==> src/rtl/lfsr_range_sampler.sv <==
`default_nettype none
// +--------------------------------------------------------------------------+
// | Module      : lfsr_range_sampler                                         |
// | Description : Turns a raw LFSR word stream into an unbiased integer in   |
// |               [0, limit) per request. It uses masked rejection sampling |
// |               with a bounded number of draws and a fold-down fallback.   |
// | Revision    : 1.0 - initial release                                      |
// +--------------------------------------------------------------------------+
// | Ports                                                                    |
// |   clk_in            in   clock, rising edge                              |
// |   rst_in            in   asynchronous active-high reset                  |
// |   rand_in           in   LFSR word, consumed once per DRAW cycle         |
// |   req_valid_in      in   request present                                 |
// |   req_limit_in      in   exclusive upper bound, sampled at acceptance    |
// |   req_ready_out     out  request accepted when high (IDLE only)          |
// |   out_valid_out     out  result valid                                    |
// |   out_ready_in      in   consumer accepts result                         |
// |   result_out        out  sampled value                                   |
// |   err_out           out  request had limit 0                             |
// |   fallback_out      out  result came from the fallback path              |
// | Optional (LFSR_RANGE_SAMPLER_STATS_EN defined)                            |
// |   tries_out         out  draws used for the current result               |
// |   total_rejects_out out  saturating count of rejected draws since reset  |
// +--------------------------------------------------------------------------+
module lfsr_range_sampler #(
  parameter int WIDTH     = 16,
  parameter int MAX_TRIES = 8
) (
  input  logic             clk_in,
  input  logic             rst_in,
  input  logic [WIDTH-1:0] rand_in,
  input  logic             req_valid_in,
  input  logic [WIDTH-1:0] req_limit_in,
  output logic             req_ready_out,
  output logic             out_valid_out,
  input  logic             out_ready_in,
  output logic [WIDTH-1:0] result_out,
  output logic             err_out,
  output logic             fallback_out
`ifdef LFSR_RANGE_SAMPLER_STATS_EN
  ,
  output logic [7:0]       tries_out,
  output logic [15:0]      total_rejects_out
`endif
);

  typedef enum logic [1:0] {
    S_IDLE = 2'd0,
    S_MASK = 2'd1,
    S_DRAW = 2'd2,
    S_DONE = 2'd3
  } state_t;

  // Value of the try counter on the final permitted draw (counter is pre-increment).
  localparam logic [7:0] C_LAST_TRY = 8'(MAX_TRIES - 1);

  state_t           r_state;
  logic [WIDTH-1:0] r_limit;
  logic [WIDTH-1:0] r_mask;
  logic [WIDTH-1:0] r_result;
  logic [7:0]       r_tries;
  logic             r_err;
  logic             r_fallback;
  logic             r_out_valid;

  logic [WIDTH-1:0] w_lim_m1;
  logic [WIDTH-1:0] w_mask;
  logic             w_seen;
  logic [WIDTH-1:0] w_cand;
  logic             w_accept;
  logic             w_last;

  // Smallest all-ones mask covering limit-1: every bit at or below the
  // highest set bit of limit-1 is set.
  always_comb begin
    w_lim_m1 = r_limit - WIDTH'(1);
    w_mask   = '0;
    w_seen   = 1'b0;
    for (int i = WIDTH - 1; i >= 0; i--) begin
      w_seen    = w_seen | w_lim_m1[i];
      w_mask[i] = w_seen;
    end
  end

  assign w_cand   = rand_in & r_mask;
  assign w_accept = (w_cand < r_limit);
  assign w_last   = (r_tries == C_LAST_TRY);

  always_ff @(posedge clk_in or posedge rst_in) begin
    if (rst_in) begin
      r_state     <= S_IDLE;
      r_limit     <= '0;
      r_mask      <= '0;
      r_result    <= '0;
      r_tries     <= '0;
      r_err       <= 1'b0;
      r_fallback  <= 1'b0;
      r_out_valid <= 1'b0;
    end else begin
      case (r_state)
        S_IDLE: begin
          if (req_valid_in) begin
            r_limit <= req_limit_in;
            r_state <= S_MASK;
          end
        end
        S_MASK: begin
          r_mask  <= w_mask;
          r_tries <= '0;
          if (r_limit == '0) begin
            r_result    <= '0;
            r_err       <= 1'b1;
            r_fallback  <= 1'b0;
            r_out_valid <= 1'b1;
            r_state     <= S_DONE;
          end else begin
            r_state <= S_DRAW;
          end
        end
        S_DRAW: begin
          r_tries <= r_tries + 8'd1;
          if (w_accept) begin
            r_result    <= w_cand;
            r_err       <= 1'b0;
            r_fallback  <= 1'b0;
            r_out_valid <= 1'b1;
            r_state     <= S_DONE;
          end else if (w_last) begin
            // Mask is below 2*limit, so a rejected candidate folds into range.
            r_result    <= w_cand - r_limit;
            r_err       <= 1'b0;
            r_fallback  <= 1'b1;
            r_out_valid <= 1'b1;
            r_state     <= S_DONE;
          end
        end
        S_DONE: begin
          if (out_ready_in) begin
            r_out_valid <= 1'b0;
            r_state     <= S_IDLE;
          end
        end
        default: r_state <= S_IDLE;
      endcase
    end
  end

  assign req_ready_out = (r_state == S_IDLE);
  assign out_valid_out = r_out_valid;
  assign result_out    = r_result;
  assign err_out       = r_err;
  assign fallback_out  = r_fallback;

`ifdef LFSR_RANGE_SAMPLER_STATS_EN
  logic [15:0] r_total_rejects;

  always_ff @(posedge clk_in or posedge rst_in) begin
    if (rst_in) begin
      r_total_rejects <= '0;
    end else if ((r_state == S_DRAW) && !w_accept && (r_total_rejects != 16'hFFFF)) begin
      r_total_rejects <= r_total_rejects + 16'd1;
    end
  end

  assign tries_out         = r_tries;
  assign total_rejects_out = r_total_rejects;
`endif

endmodule
`default_nettype wire
==> config.mk <==
export PLATFORM = ihp-sg13g2
export DESIGN_NAME = lfsr_range_sampler
export DESIGN_NICKNAME = d
export VERILOG_FILES = /design/src/rtl/lfsr_range_sampler.sv
export SDC_FILE = /design/constraint.sdc
export NUM_CORES = 1
export LEC_CHECK = 0
export BUFFER_PORTS_ARGS = -buffer_cell sg13g2_buf_1
export CORE_MARGIN = 20
export CORE_UTILIZATION = 50
export CTS_CLUSTER_DIAMETER = 120
export DETAILED_ROUTE_END_ITERATION = 8
export PLACE_DENSITY = 0.81
export SYNTH_ARGS = -nofsm -noshare
export SYNTH_HDL_FRONTEND = slang
export SYNTH_SLANG_ARGS = --single-unit
==> constraint.sdc <==
create_clock -name clk_in -period 2.8 [get_ports clk_in]
set_clock_uncertainty 0.05 [all_clocks]
set_input_delay 0.56 -clock clk_in [delete_from_list [all_inputs] [get_ports clk_in]]
set_output_delay 0.56 -clock clk_in [all_outputs]
set_load 0.005 [all_outputs]
==> results by group, run 1 <==
Logic synthesis
  – Synthesized area per cell: 14.8 sq um
  – Mapped Area: 7630 sq um
  – Post-Syn Instances: 516
  – #FFs+latches synth: 61
  – Synth warnings: 1
  – Syn nets: 552
  – Synth cell types: 36
  – Sequential area share after synthesis: 39.2%

Floorplan
  – Die H: 164 microns
  – Initial Util: 53.0%
  – Num rows: 31
  – Die area: 26,700 sq um
  – Die outline width: 164 microns
  – Core area: 14,400 sq um
  – Ports: 56
  – Tapcells inserted: 0

Clock tree
  – CTS tree: built
  – Setup Fix Bufs, Post-CTS: 0
  – H-tree depth: 4
  – CTS root buf: buf_4
  – CTS resizes: 0
  – Skew-Pair Late Insertion Delay: 330 ps
  – # clock sinks: 61
  – Clk pin slew, worst setup/hold paths: 30 ps
  – TritonCTS Buffers: 17
  – Post-CTS Hold Buffers: 0
  – Longest Clk Path Bufs: 2

Place
  – DP HPWL: 11.9 mm
  – Post-place setup slack: 235 ps
  – Area post-placement: 7810 sq um
  – I/O Buffers: 55
  – GPL Wtd Cong: 0.491

Final layout
  – P&R area growth vs syn: 7.76%
  – Ant diodes: 0
  – Share of cells above drive strength 1: 6.84%
  – Most common cell after layout, fill and taps aside: buf_1
  – Final Instance Area: 8220 sq um
  – Post-layout util: 57.1%
  – Most frequent cells in the layout: buf_1, nand2_1, dfrbpq_1
  – Fin nets: 620

STA
  – Slew Limit Headroom: 88.6%
  – Fmax: 442 MHz
  – Worst Max-Slew Pin Slew: 287 ps
  – Tcrit/Tclk final: 80.9%
  – Final setup viols: 0
  – Worst hold margin: 236 ps
  – Final worst slack: 535 ps
  – Final Hold Viols: 0
  – Setup TNS: 0 ps
  – RSZ-0062 raised after global routing: false
  – Minimum clock period: 2260 ps
  – Pins over their fanout limit: 1
  – Max Slew Vio Count: 0

Pwr
  – Switching portion of total power: 35.2%
  – PwrDens: 517 nW/um^2
  – Clock share of power: 16.1%
  – Combinational cell fraction of total power: 40.5%
  – Internal cell power: 2.75 mW
  – Flop pwr share: 43.3%
  – Switching pwr: 1.49 mW
  – Peak supply drop: 9.61 mV
  – Static Leak: 429 nW

Global routing
  – Largest net degree at the start of global routing: 17
  – Vias in the first global route: 3,819
  – First-pass GRT wire length: 23.7 mm
  – GRT Util Overall: 7.70%
  – Initial antenna violation count: 0
  – Grt ovf: 0

Setup path
  – WP data arrival: 2410 ps
  – CP Data Required Time: 2950 ps
  – Setup CP Type: input port to register
  – Worst-path maximum fanout: 8
  – Critical Path End: result_out[4]
  – CP startpoint kind: input port
  – Reg2Reg Depth: 11
  – Endpoint type of the worst setup path: register
  – Worst R2R End: result_out[4]
  – Critical path launch point: rand_in[4]
  – Worst R2R Setup Slack: 580 ps
  – Reg2reg start: r_limit[1]

Routing
  – Vias/cell: 6.56
  – DRC: 0
  – Antenna viol nets, final: 0
  – 1st-iter DRT viols: 248
  – Routed length per placed instance: 25.5 microns
  – Total Wirelength: 14.9 mm
  – Pre-antenna DRT Iters: 5
  – Vias: 3,836

Job
  – Max-Cap Viols: 0

Outcome
  – Failing checks: fanout limit
  – Status: finished with violations

Hold path
  – Tightest Hold Check Type: register to register
==> logic make-up (layout without fill, tap and decap cells) <==
| kind of cell | after synthesis | after routing | share of synthesized area [%] |
|---|---|---|---|
| compound gates | 113 | 113 | 15.1 |
| xor+xnor | 36 | 36 | 6.85 |
| buf+inv | 67 | 136 | 7.95 |
| flops | 61 | 61 | 39.2 |
| mux | 17 | 17 | 4.05 |
| simple gates | 222 | 222 | 26.9 |
==> worst min-delay path by stage <==
| stage | start | endpoint | depth (start not counted) |
|---|---|---|---|
| after floorplan | r_mask[3] | r_mask[3] | 2 |
| after global placement | result_out[2] | result_out[2] | 2 |
| after detailed placement | result_out[1] | result_out[1] | 2 |
| after CTS | result_out[1] | result_out[1] | 2 |
| after global routing | result_out[1] | result_out[1] | 2 |
| final | result_out[1] | result_out[1] | 2 |
==> cells in the mapped netlist, drive strengths merged <==
cell type  number  area [sq um]
a21oi          31           298
nand4           8          87.1
and2           19           172
inv            31           171
or4             3          43.5
nor3           26           258
dfrbpq         61          2990
xnor2          30           435
mux2           17           308
nor2b          10          90.7
buf            36           435
a21o           11           142
nor2           33           240
xor2            6          87.1
nand2          73           559
nand3b          7          88.9
and4            1          14.5
and3            3          38.1
or2             1          9.07
a221oi          5          72.6
nand2b          2          18.1
or3             4          50.8
o21ai          45           408
a22oi          21           228
nand3          17           154
nor4           15           229
==> power by group through the flow <==
stage               logic, mW  clock network [mW]  registers, mW
finish                   1.72               0.686           1.84
global placement         1.65                   0           1.84
global route             1.90               0.729           1.87
floorplan                1.57                   0           1.70
CTS                      1.71               0.698           1.84
detailed placement       1.70                   0           1.85
==> routing by layer <==
| metal | GRT usage [%] | wire (microns) | up-vias |
|---|---|---|---|
| Metal5 | 0 | 6 | - |
| Metal3 | 11.8 | 6400 | 117 |
| Metal2 | 20.0 | 7930 | 1756 |
| Metal4 | 0 | 592 | 2 |
| Metal1 | - | - | 1961 |
==> final cells by class <==
| class | instances | area (sq um) |
|---|---|---|
| clock inverter | 3 | 16.3 |
| inverter | 31 | 171 |
| multi-input combinational | 388 | 4030 |
| clock buffer | 17 | 392 |
| timing repair buffer | 85 | 619 |
| fill | 788 | 6180 |
| sequential | 61 | 2990 |
==> per-stage QoR <==
step                power, mW  instances
global placement         3.49        565
CTS                      4.25        585
global route             4.51        585
floorplan                3.27        516
detailed placement       3.55        565
finish                   4.25        585
==> critical path, cell delays in order <==
cell and delay, ps:
buf_1 60, nand2_1 180, xnor2_1 130, nand3b_1 220, a21oi_2 130, a21oi_2 140, a221oi_1 270, and3_1 220
a21o_1 160, buf_1 180, nand2_1 100, o21ai_1 60
==> sequential cells by signal, summed over array words and instances, names as in the netlist <==
signal,count
r_limit,16
r_mask,16
result_out,16
r_tries,8
r_state,2
err_out,1
fallback_out,1
out_valid_out,1
Power figures use the tool's default switching activity.
==> inputs of run 2 (changes only) <==
--- a/config.mk
+++ b/config.mk
@@ -10,7 +10,7 @@
 export CORE_UTILIZATION = 50
 export CTS_CLUSTER_DIAMETER = 120
 export DETAILED_ROUTE_END_ITERATION = 8
-export PLACE_DENSITY = 0.81
+export PLACE_DENSITY = 0.84
 export SYNTH_ARGS = -nofsm -noshare
 export SYNTH_HDL_FRONTEND = slang
 export SYNTH_SLANG_ARGS = --single-unit
==> constraint.sdc (replaced) <==
create_clock -name clk_in -period 1.9 [get_ports clk_in]
set_clock_uncertainty 0.05 [all_clocks]
set_input_delay 0.38 -clock clk_in [delete_from_list [all_inputs] [get_ports clk_in]]
set_output_delay 0.38 -clock clk_in [all_outputs]
set_load 0.005 [all_outputs]
==> run 2 against run 1 <==
- the flow still finishes with violations (fanout limit)
- die area unchanged
- clock power is 47% higher
- worst setup slack got worse by 490 ps
- critical path depth is 1 higher
- non-clock buffer count rose by 105
- sequential power up 45%
- worst hold slack worse by 50 ps
- first-iteration DRC count rose by 56%
- via count increased by 13%
- global-route usage rose by 0.90 points
- final cell count grew 18%
- combinational power increased by 89%
- critical path type is now register to register
- highest routed layer is now Metal4
==> results by group, run 2 (synthesis gave the netlist of run 1 again) <==
Routing
  – Routed length per placed instance: 24.8 microns (-2.9%)
  – Top Metal Used: Metal4
  – Pre-antenna DRT Iters: 5 (unchanged)
  – Metal3 wire len: 7.01 mm (+9.6%)
  – 1st-iter DRT viols: 387 (+56%)
  – Total Wirelength: 17.1 mm (+15%)
  – DRC: 0 (unchanged)
  – Metal4 Routed Length: 1.37 mm (+130%)
  – Metal2 Wirelength: 8.72 mm (+10%)
  – Vias: 4,353 (+13%)
  – Vias/cell: 6.31 (-3.8%)
  – Antenna viol nets, final: 0 (unchanged)

Floorplan
  – Ports: 56 (unchanged)
  – Num rows: 31 (unchanged)
  – Core area: 14,400 sq um (unchanged)
  – Die outline width: 164 microns (unchanged)
  – Initial Util: 53.0% (unchanged)
  – Die H: 164 microns (unchanged)
  – Tapcells inserted: 0 (unchanged)
  – Die area: 26,700 sq um (unchanged)

STA
  – Minimum clock period: 1850 ps
  – Tcrit/Tclk final: 97.6%
  – RSZ-0062 raised after global routing: true
  – Max Slew Vio Count: 0 (unchanged)
  – Fmax: 539 MHz
  – Worst Max-Slew Pin Slew: 340 ps (+52.6 ps)
  – Final Hold Viols: 0 (unchanged)
  – Slew Limit Headroom: 86.5% (-2.1 points)
  – Pins over their fanout limit: 1 (unchanged)
  – Final setup viols: 0 (unchanged)

Final layout
  – Post-layout util: 63.8% (+6.8 points)
  – Most common cell after layout, fill and taps aside: buf_1
  – Most frequent cells in the layout: buf_1, nand2_1, dfrbpq_1
  – Share of cells above drive strength 1: 11.6% (+4.8 points)
  – Ant diodes: 0 (unchanged)
  – Fin nets: 725 (+17%)
  – Final Instance Area: 9190 sq um (+12%)
  – P&R area growth vs syn: 20.5%

Setup path
  – Worst Path Buf+Inv: 4 (+2)
  – CP max-delay cell: dfrbpq_2
  – Slowest cell delay on critical path: 190 ps (-80 ps)
  – Worst-path maximum fanout: 5 (-3)
  – Worst path top cell family by delay: compound AO/OA/AOI/OAI gates
  – Setup CP Type: register to register
  – Endpoint type of the worst setup path: register
  – CP startpoint kind: register
  – Worst-path cell chain: nand2_2, a221oi_1, buf_2, nor3_2, nand3_1, buf_1, a221oi_1, a221oi_1, buf_2, and3_1, a21o_2, buf_2, a21o_1
  – WP data arrival: 2020 ps (-390 ps)
  – CP Data Required Time: 2060 ps (-890 ps)

Pwr
  – Internal cell power: 4.48 mW (+63%)
  – PwrDens: 755 nW/um^2 (+46%)
  – Flop pwr share: 38.6% (-4.7 points)
  – Static Leak: 384 nW (-10%)
  – Total chip power: 6.93 mW (+63%)
  – Combinational cell fraction of total power: 46.9% (+6.4 points)
  – Clock share of power: 14.6% (-1.5 points)
  – Switching pwr: 2.46 mW (+65%)
  – Switching portion of total power: 35.4% (+0.26 points)
  – Peak supply drop: 11.2 mV (+17%)

Global routing
  – Largest net degree at the start of global routing: 17 (unchanged)
  – Initial antenna violation count: 0 (unchanged)
  – GRT Util Overall: 8.60% (+0.90 points)
  – Vias in the first global route: 4,203 (+10%)
  – First-pass GRT wire length: 26.5 mm (+12%)
  – Grt ovf: 0 (unchanged)

Clock tree
  – Skew-Pair Late Insertion Delay: 330 ps (about the same)
  – Clk pin slew, worst setup/hold paths: 30 ps (about the same)
  – # clock sinks: 61 (unchanged)
  – Longest Clk Path Bufs: 2 (unchanged)
  – CTS root buf: buf_4
  – TritonCTS Buffers: 17 (unchanged)
  – H-tree depth: 4 (unchanged)
  – Post-CTS Hold Buffers: 0 (unchanged)
  – CTS tree: built

Place
  – Area post-placement: 8490 sq um (+8.7%)
  – GPL Wtd Cong: 0.492 (+0.12%)
  – DP HPWL: 13.3 mm (+12%)
  – I/O Buffers: 55 (unchanged)

Hold path
  – Tightest Hold Check Type: input port to register

Outcome
  – Status: finished with violations
  – Failing checks: fanout limit

Job
  – Max-Cap Viols: 0 (unchanged)
## run 2: cell types whose count changed in the layout (fill, tap and decap cells not counted), sizes merged
cell,before,now
buf,102,207
## run 2: final timing paths
path                                  start              to  slack [ps]  cells after the start
max                               r_mask[6]  result_out[15]          50                     13
min                        req_limit_in[12]     r_limit[12]         190                      2
max reg2reg                       r_mask[6]  result_out[15]          50                     13
min reg2reg                   result_out[2]   result_out[2]         230                      2
max in group asynchronous            rst_in      r_limit[8]         980                      4
min in group asynchronous            rst_in  result_out[10]         240                      2
## run 2: per-stage QoR
step           hold slack, ps  worst slack [ps]  TNS [ps]  cells
5_1_grt                   144             -47.0      -489    690
4_1_cts                   173              9.41         0    673
3_5_place_dp              225              -225     -3290    653
2_1_floorplan             216             -2.07     -14.0    516
6_report                  185              46.1         0    690
3_3_place_gp              222             -83.7     -1040    653
## run 2: area by class of cell
type	instances	area [sq um]
Fill cell	717	5210
Multi-Input combinational cell	388	4130
Sequential cell	61	3000
Timing Repair Buffer	190	1490
Clock buffer	17	392
Inverter	31	171
Clock inverter	3	16.3
## run 2: power by group through the flow
| stage | registers [mW] | clock network [mW] | logic [mW] |
|---|---|---|---|
| CTS | 2.66 | 1.03 | 2.98 |
| finish | 2.67 | 1.01 | 3.25 |
| global route | 2.72 | 1.08 | 3.55 |
| detailed placement | 2.67 | 0 | 2.96 |
| floorplan | 2.51 | 0 | 2.32 |
| global placement | 2.65 | 0 | 2.84 |
## run 2: layer usage
metal	global-route usage [%]	vias up
Metal1	-	2177
Metal5	0	-
Metal4	0.532	0
Metal3	12.8	235
Metal2	22.3	1941
## run 2: what timing repair did
| item | in CTS | in global routing |
|---|---|---|
| endpoints found under the hold margin | 0 | 0 |
| gates resized for setup | 0 | 26 |
| setup buffers | 0 | 17 |
| setup endpoints to repair | 0 | 22 |
